$ cat config.mk
export PLATFORM = ihp-sg13g2
export DESIGN_NAME = sample_shift_out
export DESIGN_NICKNAME = d
export VERILOG_FILES = /design/src/rtl/sample_shift_out_pkg.sv /design/src/rtl/sample_shift_out_sclk_divider.sv /design/src/rtl/sample_shift_out.sv
export SDC_FILE = /design/constraint.sdc
export NUM_CORES = 1
export LEC_CHECK = 0
export BUFFER_PORTS_ARGS = -buffer_cell sg13g2_buf_2
export CELL_PAD_IN_SITES_DETAIL_PLACEMENT = 0
export CELL_PAD_IN_SITES_GLOBAL_PLACEMENT = 2
export CORE_UTILIZATION = 35
export DETAILED_ROUTE_END_ITERATION = 16
export PLACE_DENSITY = 0.87
export SYNTH_ARGS = -nofsm -noshare
export SYNTH_HDL_FRONTEND = slang
export SYNTH_SLANG_ARGS = --single-unit
$ cat constraint.sdc
create_clock -name CLOCK -period 1.4 [get_ports CLOCK]
set_input_delay 0.14 -clock CLOCK [delete_from_list [all_inputs] [get_ports CLOCK]]
set_output_delay 0.14 -clock CLOCK [all_outputs]
set_load 0.03 [all_outputs]
$ cat src/rtl/sample_shift_out_pkg.sv
// Shared definitions for the sample_shift_out serialiser: FSM encoding,
// default geometry and counter-width helpers.
package sample_shift_out_pkg;

  typedef enum logic [1:0] {
    ST_IDLE  = 2'd0,
    ST_SHIFT = 2'd1,
    ST_DONE  = 2'd2
  } state_t;

  localparam int unsigned DEF_DATA_W  = 16;
  localparam int unsigned DEF_CLK_DIV = 4;

  // Bit counter must be able to hold DATA_W itself, so it never wraps in a frame.
  function automatic int unsigned bit_cnt_width(input int unsigned data_w);
    return $clog2(data_w + 1);
  endfunction

  function automatic int unsigned div_cnt_width(input int unsigned clk_div);
    return $clog2(clk_div + 1);
  endfunction

endpackage

$ cat src/rtl/sample_shift_out_sclk_divider.sv
// Bit-clock divider: counts CLK_DIV cycles per SCLK half-period and flags
// the end of each half-period and of each full bit period.
module sclk_divider
  import sample_shift_out_pkg::*;
#(
  parameter int unsigned CLK_DIV = DEF_CLK_DIV
)
(
  input  logic CLOCK,
  input  logic RESET,
  input  logic clear,
  input  logic enable,
  output logic half_tick,
  output logic bit_tick
);

  localparam int unsigned      DIV_W    = div_cnt_width(CLK_DIV);
  localparam logic [DIV_W-1:0] DIV_LAST = DIV_W'(CLK_DIV - 1);

  logic [DIV_W-1:0] div_cnt;
  logic             second_half;

  always_ff @(posedge CLOCK) begin
    if (RESET || clear) begin
      div_cnt     <= '0;
      second_half <= 1'b0;
    end else if (enable) begin
      if (div_cnt == DIV_LAST) begin
        div_cnt     <= '0;
        second_half <= ~second_half;
      end else begin
        div_cnt <= div_cnt + DIV_W'(1);
      end
    end
  end

  always_comb begin
    half_tick = enable && (div_cnt == DIV_LAST);
    bit_tick  = half_tick && second_half;
  end

endmodule

$ cat src/rtl/sample_shift_out.sv
// Serialises one interpolated sample per frame to a DAC: MSB first on SDATA,
// bit clock on SCLK, frame sync on FS for the first bit period.
module sample_shift_out
  import sample_shift_out_pkg::*;
#(
  parameter int unsigned DATA_W     = DEF_DATA_W,
  parameter int unsigned CLK_DIV    = DEF_CLK_DIV,
  parameter int unsigned OFFSET_BIN = 0
)
(
  input  logic              CLOCK,
  input  logic              RESET,
  input  logic              sample_rdy,
  input  logic [DATA_W-1:0] sample_in,
  output logic              shift_done,
  output logic              busy,
  output logic              overrun,
  output logic              SCLK,
  output logic              SDATA,
  output logic              FS
);

  localparam int unsigned      BIT_W    = bit_cnt_width(DATA_W);
  localparam logic [BIT_W-1:0] BIT_LAST = BIT_W'(DATA_W - 1);

  state_t            state;
  logic [DATA_W-1:0] shreg;
  logic [DATA_W-1:0] shreg_next;
  logic [DATA_W-1:0] capture_word;
  logic [BIT_W-1:0]  bit_cnt;
  logic              div_clear;
  logic              div_enable;
  logic              half_tick;
  logic              bit_tick;

  always_comb begin
    capture_word = sample_in;
    if (OFFSET_BIN != 0) begin
      capture_word[DATA_W-1] = ~sample_in[DATA_W-1];
    end
    shreg_next = shreg << 1;
    div_enable = (state == ST_SHIFT);
    div_clear  = (state != ST_SHIFT);
  end

  sclk_divider #(
    .CLK_DIV (CLK_DIV)
  ) u_sclk_divider (
    .CLOCK     (CLOCK),
    .RESET     (RESET),
    .clear     (div_clear),
    .enable    (div_enable),
    .half_tick (half_tick),
    .bit_tick  (bit_tick)
  );

  // Outputs are loaded with the value for the coming cycle, so SDATA/FS/SCLK
  // are valid on the first SHIFT cycle straight from the capture edge.
  always_ff @(posedge CLOCK) begin
    if (RESET) begin
      state      <= ST_IDLE;
      shreg      <= '0;
      bit_cnt    <= '0;
      SCLK       <= 1'b0;
      SDATA      <= 1'b0;
      FS         <= 1'b0;
      busy       <= 1'b0;
      shift_done <= 1'b0;
      overrun    <= 1'b0;
    end else begin
      shift_done <= 1'b0;
      overrun    <= 1'b0;
      case (state)
        ST_IDLE: begin
          SCLK  <= 1'b0;
          SDATA <= 1'b0;
          FS    <= 1'b0;
          busy  <= 1'b0;
          if (sample_rdy) begin
            shreg   <= capture_word;
            bit_cnt <= '0;
            SDATA   <= capture_word[DATA_W-1];
            FS      <= 1'b1;
            busy    <= 1'b1;
            state   <= ST_SHIFT;
          end
        end

        ST_SHIFT: begin
          overrun <= sample_rdy;
          if (bit_tick) begin
            SCLK    <= 1'b0;
            FS      <= 1'b0;
            shreg   <= shreg_next;
            bit_cnt <= bit_cnt + BIT_W'(1);
            if (bit_cnt == BIT_LAST) begin
              SDATA      <= 1'b0;
              shift_done <= 1'b1;
              state      <= ST_DONE;
            end else begin
              SDATA <= shreg_next[DATA_W-1];
            end
          end else if (half_tick) begin
            SCLK <= 1'b1;
          end
        end

        ST_DONE: begin
          overrun <= sample_rdy;
          SCLK    <= 1'b0;
          SDATA   <= 1'b0;
          FS      <= 1'b0;
          busy    <= 1'b0;
          bit_cnt <= '0;
          state   <= ST_IDLE;
        end

        default: begin
          SCLK    <= 1'b0;
          SDATA   <= 1'b0;
          FS      <= 1'b0;
          busy    <= 1'b0;
          bit_cnt <= '0;
          shreg   <= '0;
          state   <= ST_IDLE;
        end
      endcase
    end
  end

endmodule
==> impl_metrics.csv, run 1 <==
group,metric,value,unit
sta,finalWorstSetupSlack,0.2348,ns
die,die_h,128.5,µm
cts,clkTransAtPathRegs,0.04,ns
worst_setup_path,cp_cell_sequence,"nor2b_1, a21oi_2, buf_1, mux2_1",
cts,clk_latency,0.22,ns
worst_setup_path,cp-end-kind,"register",
cts,clockRootBuffer,"buf_4",
die,die-area,16500,µm²
sta,final-hold-violation-count,0,
synth,yosysWarnings,1,
die,fp-row-count,24,
routing,drt_iter0_drc,75,
global_routing,grt_overflow_total,0,
die,die_x,128.5,µm
synth,synthDistinctLibCells,26,
cells_and_area,fillers,550,
synth,synth-seq-cells,32,
worst_setup_path,r2r_start,"state[0]",
sta,period_needed,1.165,ns
die,start_util,0.3619,
worst_setup_path,cpMaxStageDelayCell,"nor2b_1",
routing,ant_nets,0,
synth,netlist_area,3057,µm²
sta,rsz0062_at_grt,"false",
die,tap-cell-count,0,
worst_setup_path,critPathLaunch,"state[0]",
synth,avgSynthCellArea,16.26,µm²
sta,worstMarginPinSlew,0.3489,ns
worst_setup_path,max_stage_delay,0.29,ns
power_and_ir_drop,ir_drop,4.150,mV
sta,min_period_over_period,0.8323,
placement,pre_cts_ws,0.2316,ns
routing,via_per_inst,5.316,
routing,vias,1361,
cells_and_area,seqCellArea,1568,µm²
worst_hold_path,hold_class,"in2reg",
sta,fanout_violations,0,
run,maxCapViolCount,0,
placement,port_buffers,24,
worst_setup_path,r2r_end,"shreg[8]",
routing,wl_metal2,3032,µm
cells_and_area,fin_cells,256,
cts,ctsHoldBuffers,0,
cells_and_area,multiInputGateArea,1366,µm²
synth,ys_seq_area_frac,0.5128,
die,core_area,8448,µm²
sta,clock.fmax,0.8582,GHz
sta,relSlewSlack,0.8609,
cts,clock-sinks,32,
cells_and_area,drive_gt1_frac,0.1328,
cells_and_area,nets,277,
cts,ctsResizeCount,0,
sta,final.setup.tns,0,ns
global_routing,antenna_found_initial,0,
global_routing,grt_max_degree,9,
cts,clockBufferDepth,2,
global_routing,grt_pass1_vias,1421,
synth,postSynthCellCount,188,
cts,cts_tree,"done",
routing,drt_pass1_iterations,4,
worst_setup_path,critical_path.max_fanout,8,
cells_and_area,diodes,0,
routing,metal3_length,2379,µm
worst_setup_path,critPathLaunchType,"register",
cts,cts.htree.levels,3,
sta,whs,0.08498,ns
worst_setup_path,rr_worst_depth,4,
cells_and_area,area_delta_synth_final,18.93,%
placement,dp_cells,247,
power_and_ir_drop,leakagePower,307.3,nW
routing,drc,0,
sta,clock_skew,0.003694,ns
routing,routed_wl,5504,µm
power_and_ir_drop,finalPower,1.933,mW
cts,cts_buffers,9,
power_and_ir_drop,power_density,531.7,nW/µm²
routing,routedWlPerCell,21.50,µm
cells_and_area,layout_commonest_cell,"nand2_1",
sta,setup_viol,0,
worst_setup_path,cp.arrival,1.27,ns
worst_setup_path,critPathKind,"reg2reg",
placement,gp_congestion,0.4885,
run_status,status,"finished clean",
global_routing,grt_util_all_layers,0.05068,
sta,slew_viol_final,0,
cts,post-cts-setup-buffer-count,0,
routing,wl_metal4,81,µm
worst_setup_path,rrSetupSlack,0.23,ns
worst_setup_path,crit_required,1.51,ns
placement,hpwl,4222,µm
worst_setup_path,crit_end,"shreg[8]",
global_routing,grt_pass1_wl,8805,µm
die,io_pins,25,
cells_and_area,layout_common_cells,"40 x nand2_1, 32 x dfrbpq_1, 32 x tiehi, 24 x buf_2, 23 x a21oi_1",
cell type report:
class / instances / area share
Tie cell: 32 / 0.06387
Clock buffer: 9 / 0.03593
Inverter: 5 / 0.007485
Sequential cell: 32 / 0.4311
Timing Repair Buffer: 37 / 0.08583
Multi-Input combinational cell: 141 / 0.3757
cells by family after synthesis:
kind of cell | count (synthesis) | share of synthesized area
xor gates and xnor gates | 2 | 0.009496
and+or+nand+nor | 88 | 0.2374
AOI/OAI and AO/OA | 37 | 0.1169
DFF | 32 | 0.5128
muxes | 14 | 0.08309
other | 1 | 0.002374
buffers and inverters | 14 | 0.03798
worst max-delay path: cells and delay by family, from the launching register on:
kind,cells,cell delay [ns]
compound gates,1,0.14
flops,1,0.25
simple gates,1,0.29
buf+inv,1,0.19
mux,1,0.17
per-layer routing:
layer,share of wire,track usage
Metal5,0.0022,0
Metal4,0.015,0
Metal2,0.55,0.1316
Metal3,0.43,0.07750
sequential cells by signal (all words and copies together) (netlist names):
signal / flops
FS: 1
SCLK: 1
SDATA: 1
bit_cnt: 5
busy: 1
overrun: 1
shift_done: 1
shreg: 15
state: 2
u_sclk_divider.div_cnt: 3
u_sclk_divider.second_half: 1
power breakdown:
group / switching, mW / total (mW) / internal, mW
Combinational: 0.0953 / 0.179 / 0.0835
Sequential: 0.0159 / 1.31 / 1.29
Clock: 0.211 / 0.446 / 0.234
Total: 0.323 / 1.93 / 1.61
cells in the mapped netlist, drive strengths merged:
master / number / area, µm²
a21o: 1 / 12.70
a21oi: 24 / 223.2
a221oi: 1 / 14.52
a22oi: 4 / 43.39
and2: 2 / 18.14
and4: 1 / 14.52
buf: 9 / 88.91
dfrbpq: 32 / 1568
inv: 5 / 27.22
mux2: 14 / 254.0
nand2: 40 / 290.3
nand2b: 2 / 18.14
nand3: 4 / 36.29
nand3b: 1 / 12.70
nand4: 1 / 10.89
nor2: 7 / 50.80
nor2b: 20 / 181.4
nor3: 7 / 63.50
nor4: 1 / 10.89
o21ai: 7 / 63.50
or2: 2 / 18.14
tiehi: 1 / 7.258
xnor2: 2 / 29.03
worst min-delay path by stage:
stage	startpoint	to	slack [ns]	cells past startpoint
5_1_grt	sample_in[0]	shreg[0]	0.08	3
2_1_floorplan	sample_rdy	overrun	0.23	2
3_5_place_dp	u_sclk_divider.div_cnt[2]	u_sclk_divider.div_cnt[2]	0.28	1
4_1_cts	sample_in[0]	shreg[0]	0.08	3
3_3_place_gp	u_sclk_divider.div_cnt[2]	u_sclk_divider.div_cnt[2]	0.28	1
6_report	sample_in[0]	shreg[0]	0.08	3
per-stage QoR:
stage / util / area [µm²]
after floorplan: - / 3282
after global placement: 0.4149 / 3505
after detailed placement: 0.4149 / 3505
after CTS: 0.4304 / 3636
after global routing: 0.4304 / 3636
final: 0.4304 / 3636
(Power assumes the default switching activity.)
==> run 2: changes to the inputs <==
--- a/config.mk
+++ b/config.mk
@@ -5,12 +5,13 @@
 export SDC_FILE = /design/constraint.sdc
 export NUM_CORES = 1
 export LEC_CHECK = 0
+export ABC_AREA = 1
 export BUFFER_PORTS_ARGS = -buffer_cell sg13g2_buf_2
 export CELL_PAD_IN_SITES_DETAIL_PLACEMENT = 0
 export CELL_PAD_IN_SITES_GLOBAL_PLACEMENT = 2
-export CORE_UTILIZATION = 35
+export CORE_UTILIZATION = 34
 export DETAILED_ROUTE_END_ITERATION = 16
-export PLACE_DENSITY = 0.87
+export PLACE_DENSITY = 0.88
 export SYNTH_ARGS = -nofsm -noshare
 export SYNTH_HDL_FRONTEND = slang
 export SYNTH_SLANG_ARGS = --single-unit
==> constraint.sdc (replaced) <==
create_clock -name CLOCK -period 1 [get_ports CLOCK]
set_input_delay 0.1 -clock CLOCK [delete_from_list [all_inputs] [get_ports CLOCK]]
set_output_delay 0.1 -clock CLOCK [all_outputs]
set_load 0.03 [all_outputs]
==> run 2 against run 1 <==
  * Total power increased by 54%
  * Register-to-register slack got worse by 0.26 ns
  * Synthesized area decreased by 0.30%
  * Setup slack got worse by 0.26 ns
  * Utilization increased by 3.2 points
  * Cell area increased by 8.4%
  * Wire length increased by 2.7%
  * The flow now finishes with violations (setup timing)
  * Cell count increased by 14%
  * Flip-flop and latch count unchanged
  * Die area increased by 1.9%
  * Combinational power increased by 120%
  * Worst hold slack got worse by 0.032 ns
==> impl_metrics.csv, run 2 <==
group,metric,value,unit
placement,place_area,3652,µm²
cells_and_area,layout_commonest_cell,"buf_1",
run,maxCapViolCount,0,
global_routing,grt_max_degree,9,
synth,yosysTopAreaCellShare,0.5144,
cells_and_area,drive_gt1_frac,0.2662,
run_status,status,"finished with violations",
cts,cts_tree,"done",
routing,routedWlPerCell,19.29,µm
cells_and_area,area_delta_synth_final,29.35,%
global_routing,antenna_found_initial,0,
synth,ys_top_cells_by_count,"32 x dfrbpq_1, 32 x nand2_1, 15 x a22oi_1, 15 x inv_1, 14 x nand4_1",
synth,yosysWarnings,1,
cells_and_area,diodes,0,
power_and_ir_drop,leakagePower,298.2,nW
sta,slew_viol_final,0,
die,die_x,129.7,µm
routing,routed_wl,5651,µm
global_routing,grt_pass1_vias,1572,
synth,synthTopCellsByArea,"dfrbpq_1 51%, nand2_1 7.6%, a22oi_1 5.3%",
synth,avgSynthCellArea,15.79,µm²
sta,rsz0062_at_grt,"true",
routing,wl_metal4,63,µm
worst_setup_path,crit_required,1.10,ns
sta,whs,0.05249,ns
worst_setup_path,cp.arrival,1.12,ns
power_and_ir_drop,ir_drop,8.514,mV
synth,netlist_area,3048,µm²
sta,worstMarginPinSlew,0.1663,ns
cells_and_area,layout_common_cells,"37 x buf_1, 32 x tiehi, 31 x nand2_1, 29 x buf_2, 28 x dfrbpq_1",
cts,cts.htree.levels,3,
routing,metal3_length,2587,µm
die,die_h,129.7,µm
die,start_util,0.3571,
placement,hpwl,4342,µm
global_routing,grt_pass1_wl,9388,µm
cells_and_area,fillers,550,
cts,clock-sinks,32,
cts,clockRootBuffer,"buf_4",
routing,via_per_inst,5.075,
die,core_area,8535,µm²
sta,fanout_violations,0,
die,fp-row-count,24,
routing,drt_iter0_drc,28,
worst_setup_path,critPathLaunchType,"register",
synth,postSynthCellCount,193,
sta,relSlewSlack,0.9337,
worst_setup_path,critPathKind,"reg2reg",
sta,final-hold-violation-count,0,
worst_setup_path,cp_cell_sequence,"inv_4, nor3_2, nand3_1, nand2_2, nand3_1, buf_4, nand2b_2, nor2b_2",
die,tap-cell-count,0,
synth,yosys_most_used_dff,"dfrbpq_1",
worst_setup_path,rr_worst_depth,8,
routing,ant_nets,0,
cts,cts_buffers,9,
worst_setup_path,r2r_end,"shreg[4]",
cts,clockBufferDepth,2,
sta,min_period_over_period,1.021,
worst_hold_path,hold_class,"in2reg",
worst_setup_path,r2r_start,"state[0]",
sta,period_needed,1.021,ns
worst_setup_path,cpMaxStageDelayCell,"dfrbpq_2",
worst_setup_path,critPathLaunch,"state[0]",
worst_setup_path,worst_path_most_repeated_cell,"nand3_1",
placement,dp_cells,269,
die,io_pins,25,
placement,gp_congestion,0.4827,
cells_and_area,top_regs,"shreg (15), bit_cnt (5), u_sclk_divider.div_cnt (3)",
worst_setup_path,max_stage_delay,0.20,ns
routing,wl_metal2,3000,µm
cells_and_area,fin_cells,293,
worst_setup_path,critical_path.max_fanout,8,
cells_and_area,regMostFlops,"shreg",
cells_and_area,nets,307,
run_status,violations,"setup timing",
synth,synthDistinctLibCells,24,
power_and_ir_drop,finalPower,2.969,mW
cells_and_area,seqCellArea,1575,µm²
global_routing,grt_util_all_layers,0.05007,
cells_and_area,largest_reg_flops,15,
power_and_ir_drop,power_density,753.0,nW/µm²
cts,clk_latency,0.22,ns
sta,finalWorstSetupSlack,-0.02118,ns
cells_and_area,fin_area,3943,µm²
sta,clock.fmax,0.9793,GHz
sta,clock_skew,0.005513,ns
routing,drt_pass1_iterations,4,
sta,setup_viol,12,
routing,vias,1487,
die,die-area,16820,µm²
cts,ctsHoldBuffers,0,
worst_setup_path,crit_end,"shreg[4]",
cts,clkTransAtPathRegs,0.04,ns
cells_and_area,multiInputGateArea,1325,µm²
synth,ys_seq_area_frac,0.5144,
synth,yosys.area.top_type,"dfrbpq_1",
global_routing,grt_overflow_total,0,
placement,port_buffers,24,
synth,synth-seq-cells,32,
worst_setup_path,cp-end-kind,"register",
routing,drc,0,
worst_setup_path,rrSetupSlack,-0.02,ns
run 2: cell count changes after synthesis, sizes merged, moves of 11 or more:
cell,previous run,this run
mux2,14,0
nand4,1,14
inv,5,16
nand2b,2,15
a21oi,24,11
a22oi,4,15
run 2: timing repair:
item / 4_1_cts / 5_1_grt
setup buffers: 5 / 4
gates resized for setup: 4 / 12
pin swaps: 0 / 1
setup endpoints to repair: 14 / 25
run 2: worst min path at each step:
stage / start / endpoint / slack (ns) / cells past startpoint
finish: RESET / bit_cnt[1] / 0.05 / 2
CTS: RESET / bit_cnt[1] / 0.04 / 2
global route: RESET / bit_cnt[1] / 0.05 / 2
global placement: bit_cnt[3] / bit_cnt[3] / 0.27 / 2
detailed placement: bit_cnt[3] / bit_cnt[3] / 0.28 / 2
floorplan: RESET / bit_cnt[1] / 0.15 / 1
run 2: per-stage QoR:
step	setup TNS (ns)	util	setup slack (ns)
after floorplan	-0.5577	-	-0.05901
after global placement	0	0.4279	0.001192
after detailed placement	-0.2816	0.4279	-0.04507
after CTS	-0.1163	0.4549	-0.02611
after global routing	-2.028	0.4619	-0.1209
final	-0.09340	0.4619	-0.02118
run 2: layout make-up:
class	count	share of cell area
inverter	16	0.02439
timing repair buffer	62	0.1353
sequential	32	0.3994
clock buffer	16	0.04602
tie	32	0.05890
multi-input combinational	135	0.3359
run 2: kinds of logic after synthesis:
family                 after synthesis  share of synthesized area
AOI/OAI and AO/OA                   31                     0.1010
buffers and inverters               25                    0.05894
DFF                                 32                     0.5144
other                                1                   0.002381
and+or+nand+nor                    104                     0.3233
run 2: critical path, delay by kind of cell (launching register included):
| kind | cells | cell delay, ns |
|---|---|---|
| buffers and inverters | 2 | 0.17 |
| DFF | 1 | 0.20 |
| and+or+nand+nor | 6 | 0.53 |
run 2: power by group:
group          internal, mW  switching [mW]
logic                 0.204           0.192
clock network         0.407           0.314
registers              1.83          0.0241
total                  2.44           0.530
run 2: per-layer routing:
| layer | part of all wire | global-route usage | up-vias |
|---|---|---|---|
| Metal4 | 0.011 | 0 | 0 |
| Metal2 | 0.53 | 0.1217 | 633 |
| Metal1 | - | - | 840 |
| Metal5 | 0 | 0 | - |
| Metal3 | 0.46 | 0.08323 | 14 |
==> run 3: changes to the inputs <==
--- a/config.mk
+++ b/config.mk
@@ -12,6 +12,8 @@
 export CORE_UTILIZATION = 34
 export DETAILED_ROUTE_END_ITERATION = 16
 export PLACE_DENSITY = 0.88
+export REMOVE_ABC_BUFFERS = 1
+export SLEW_MARGIN = 15
 export SYNTH_ARGS = -nofsm -noshare
 export SYNTH_HDL_FRONTEND = slang
 export SYNTH_SLANG_ARGS = --single-unit
==> run 3 against run 2 <==
  * The flow still finishes with violations (setup timing)
  * Non-clock buffer count grew 7
  * Clock-buffer cell count down 7
  * Sequential share of layout area is 1.8 points lower
  * First-iteration DRC count rose to 3.6 times the previous value
  * Largest cell class unchanged
==> impl_metrics.csv, run 3 (synthesis results as in run 2) <==
group,metric,value,unit
routing,drt_iter0_drc,102,
global_routing,antenna_found_initial,0,
cells_and_area,fin_cells,293,
power_and_ir_drop,pwr-share-comb,0.155,
die,die-area,16820,µm²
routing,drt_pass1_iterations,4,
sta,min_period_over_period,1.066,
global_routing,grt_pass1_wl,9468,µm
power_and_ir_drop,p_int,2.403,mW
routing,routed_wl,5800,µm
sta,period_needed,1.066,ns
routing,metal3_length,2551,µm
sta,fanout_violations,0,
global_routing,grt_util_all_layers,0.05101,
routing,routedWlPerCell,19.80,µm
power_and_ir_drop,power_density,715.7,nW/µm²
worst_setup_path,crit_required,1.11,ns
sta,finalWorstSetupSlack,-0.06583,ns
cts,clkTransAtPathRegs,0.04,ns
die,fp-row-count,24,
run_status,status,"finished with violations",
power_and_ir_drop,clock_power_share,0.216,
sta,clock.fmax,0.9382,GHz
die,die_x,129.7,µm
power_and_ir_drop,p_switching,0.5414,mW
cells_and_area,largest_reg_flops,15,
cts,cts_buffers,9,
die,die_h,129.7,µm
routing,ant_nets,0,
sta,setup_viol,18,
run_status,violations,"setup timing",
routing,drc,0,
sta,final-hold-violation-count,0,
sta,relSlewSlack,0.9404,
power_and_ir_drop,switching_share,0.1838,
routing,wl_metal2,3187,µm
cts,clockBufferDepth,2,
sta,worstMarginPinSlew,0.1494,ns
placement,gp_congestion,0.4612,
sta,clock_skew,0.004234,ns
worst_setup_path,r2r_end,"shreg[6]",
power_and_ir_drop,leakagePower,293.9,nW
cts,clk_latency,0.23,ns
sta,whs,0.04763,ns
worst_setup_path,critPathKind,"reg2reg",
die,core_area,8535,µm²
worst_setup_path,critical_path.max_fanout,8,
cts,clockRootBuffer,"buf_4",
worst_setup_path,cp.arrival,1.17,ns
placement,hpwl,4452,µm
worst_setup_path,cp-end-kind,"register",
cells_and_area,layout_commonest_cell,"buf_2",
run,maxCapViolCount,0,
placement,dp_cells,273,
placement,port_buffers,24,
cells_and_area,diodes,0,
power_and_ir_drop,finalPower,2.945,mW
die,start_util,0.3571,
cts,cts.htree.levels,3,
sta,slew_viol_final,0,
sta,rsz0062_at_grt,"true",
worst_setup_path,critPathLaunchType,"register",
cells_and_area,fillers,518,
worst_setup_path,r2r_start,"state[0]",
global_routing,grt_pass1_vias,1611,
worst_setup_path,critPathLaunch,"state[0]",
worst_setup_path,crit_end,"shreg[6]",
routing,wl_metal4,60,µm
routing,via_per_inst,5.150,
global_routing,grt_overflow_total,0,
worst_setup_path,rrSetupSlack,-0.07,ns
cts,cts_tree,"done",
worst_hold_path,hold_class,"in2reg",
cts,clock-sinks,32,
worst_setup_path,rr_worst_depth,9,
routing,vias,1509,
cells_and_area,area_delta_synth_final,35.00,%
die,io_pins,25,
power_and_ir_drop,ir_drop,7.539,mV
cells_and_area,layout_common_cells,"33 x buf_2, 32 x tiehi, 31 x dfrbpq_1, 26 x buf_1, 25 x nand2_1",
cells_and_area,top_regs,"shreg (15), bit_cnt (5), u_sclk_divider.div_cnt (3)",
power_and_ir_drop,seqPwrFrac,0.629,
cells_and_area,nets,314,
cells_and_area,drive_gt1_frac,0.3311,
die,tap-cell-count,0,
global_routing,grt_max_degree,9,
cells_and_area,regMostFlops,"shreg",
==> run 3: cell count changes in the layout (fill, tap and decap cells not counted), moves of 5 or more <==
cell     delta
nand2_2     +6
buf_8       +5
nand2_1     -6
buf_1      -11
==> run 3: cell type report <==
class                   count  area, µm²  share of cell area
tie cells                  32      232.2             0.05644
repair buffers             69      718.5              0.1746
multi-input cells         135       1368              0.3325
clock buffers               9      130.6             0.03175
flip-flops and latches     32       1569              0.3814
inverters                  16      96.16             0.02337
==> run 3: timing repair <==
action                                  4_1_cts  5_1_grt
hold buffers                                  0        0
pin swaps                                     1        5
cloned                                        0        0
setup buffers                                 6        6
endpoints found under the setup margin       15       25
resized for setup                             3       27
==> run 3: worst min-delay path by stage <==
stage                 endpoint         start  slack (ns)  cells after the start
detailed placement  bit_cnt[3]    bit_cnt[3]        0.27                      2
global route          shreg[0]  sample_in[0]        0.04                      3
finish                 overrun    sample_rdy        0.05                      3
global placement    bit_cnt[3]    bit_cnt[3]        0.27                      2
CTS                 bit_cnt[1]         RESET        0.04                      2
floorplan           bit_cnt[1]         RESET        0.15                      1
==> run 3: critical path, cell delays in order (launching register included) <==
cell and delay (ns):
dfrbpq_1 0.19, inv_2 0.04, nor3_2 0.09, nand3_1 0.13, nand2_2 0.08, nand3_1 0.10, buf_2 0.11, buf_8 0.09
nand2b_2 0.03, nor2b_2 0.10
==> run 3: metrics by stage <==
step	util	area, µm²	TNS (ns)	worst slack (ns)
after floorplan	-	3182	-7.159	-0.4808
after global routing	0.4821	4115	-2.184	-0.1493
after global placement	0.4388	3745	0	0.008185
final	0.4821	4115	-0.5345	-0.06583
after detailed placement	0.4388	3745	-0.4343	-0.05046
after CTS	0.4617	3941	-0.3900	-0.04868
==> run 3: power by group through the flow <==
stage	Clock (mW)	Combinational [mW]	Sequential (mW)
floorplan	0	0.244	1.87
global placement	0	0.391	1.87
detailed placement	0	0.396	1.87
CTS	0.653	0.410	1.85
global route	0.707	0.502	1.86
finish	0.637	0.457	1.85
==> run 3: metal layers <==
metal / share of wire / up-vias / GRT usage
Metal5: 0 / - / 0
Metal4: 0.010 / 0 / 0
Metal3: 0.44 / 8 / 0.07767
Metal2: 0.55 / 658 / 0.1336
Metal1: - / 843 / -
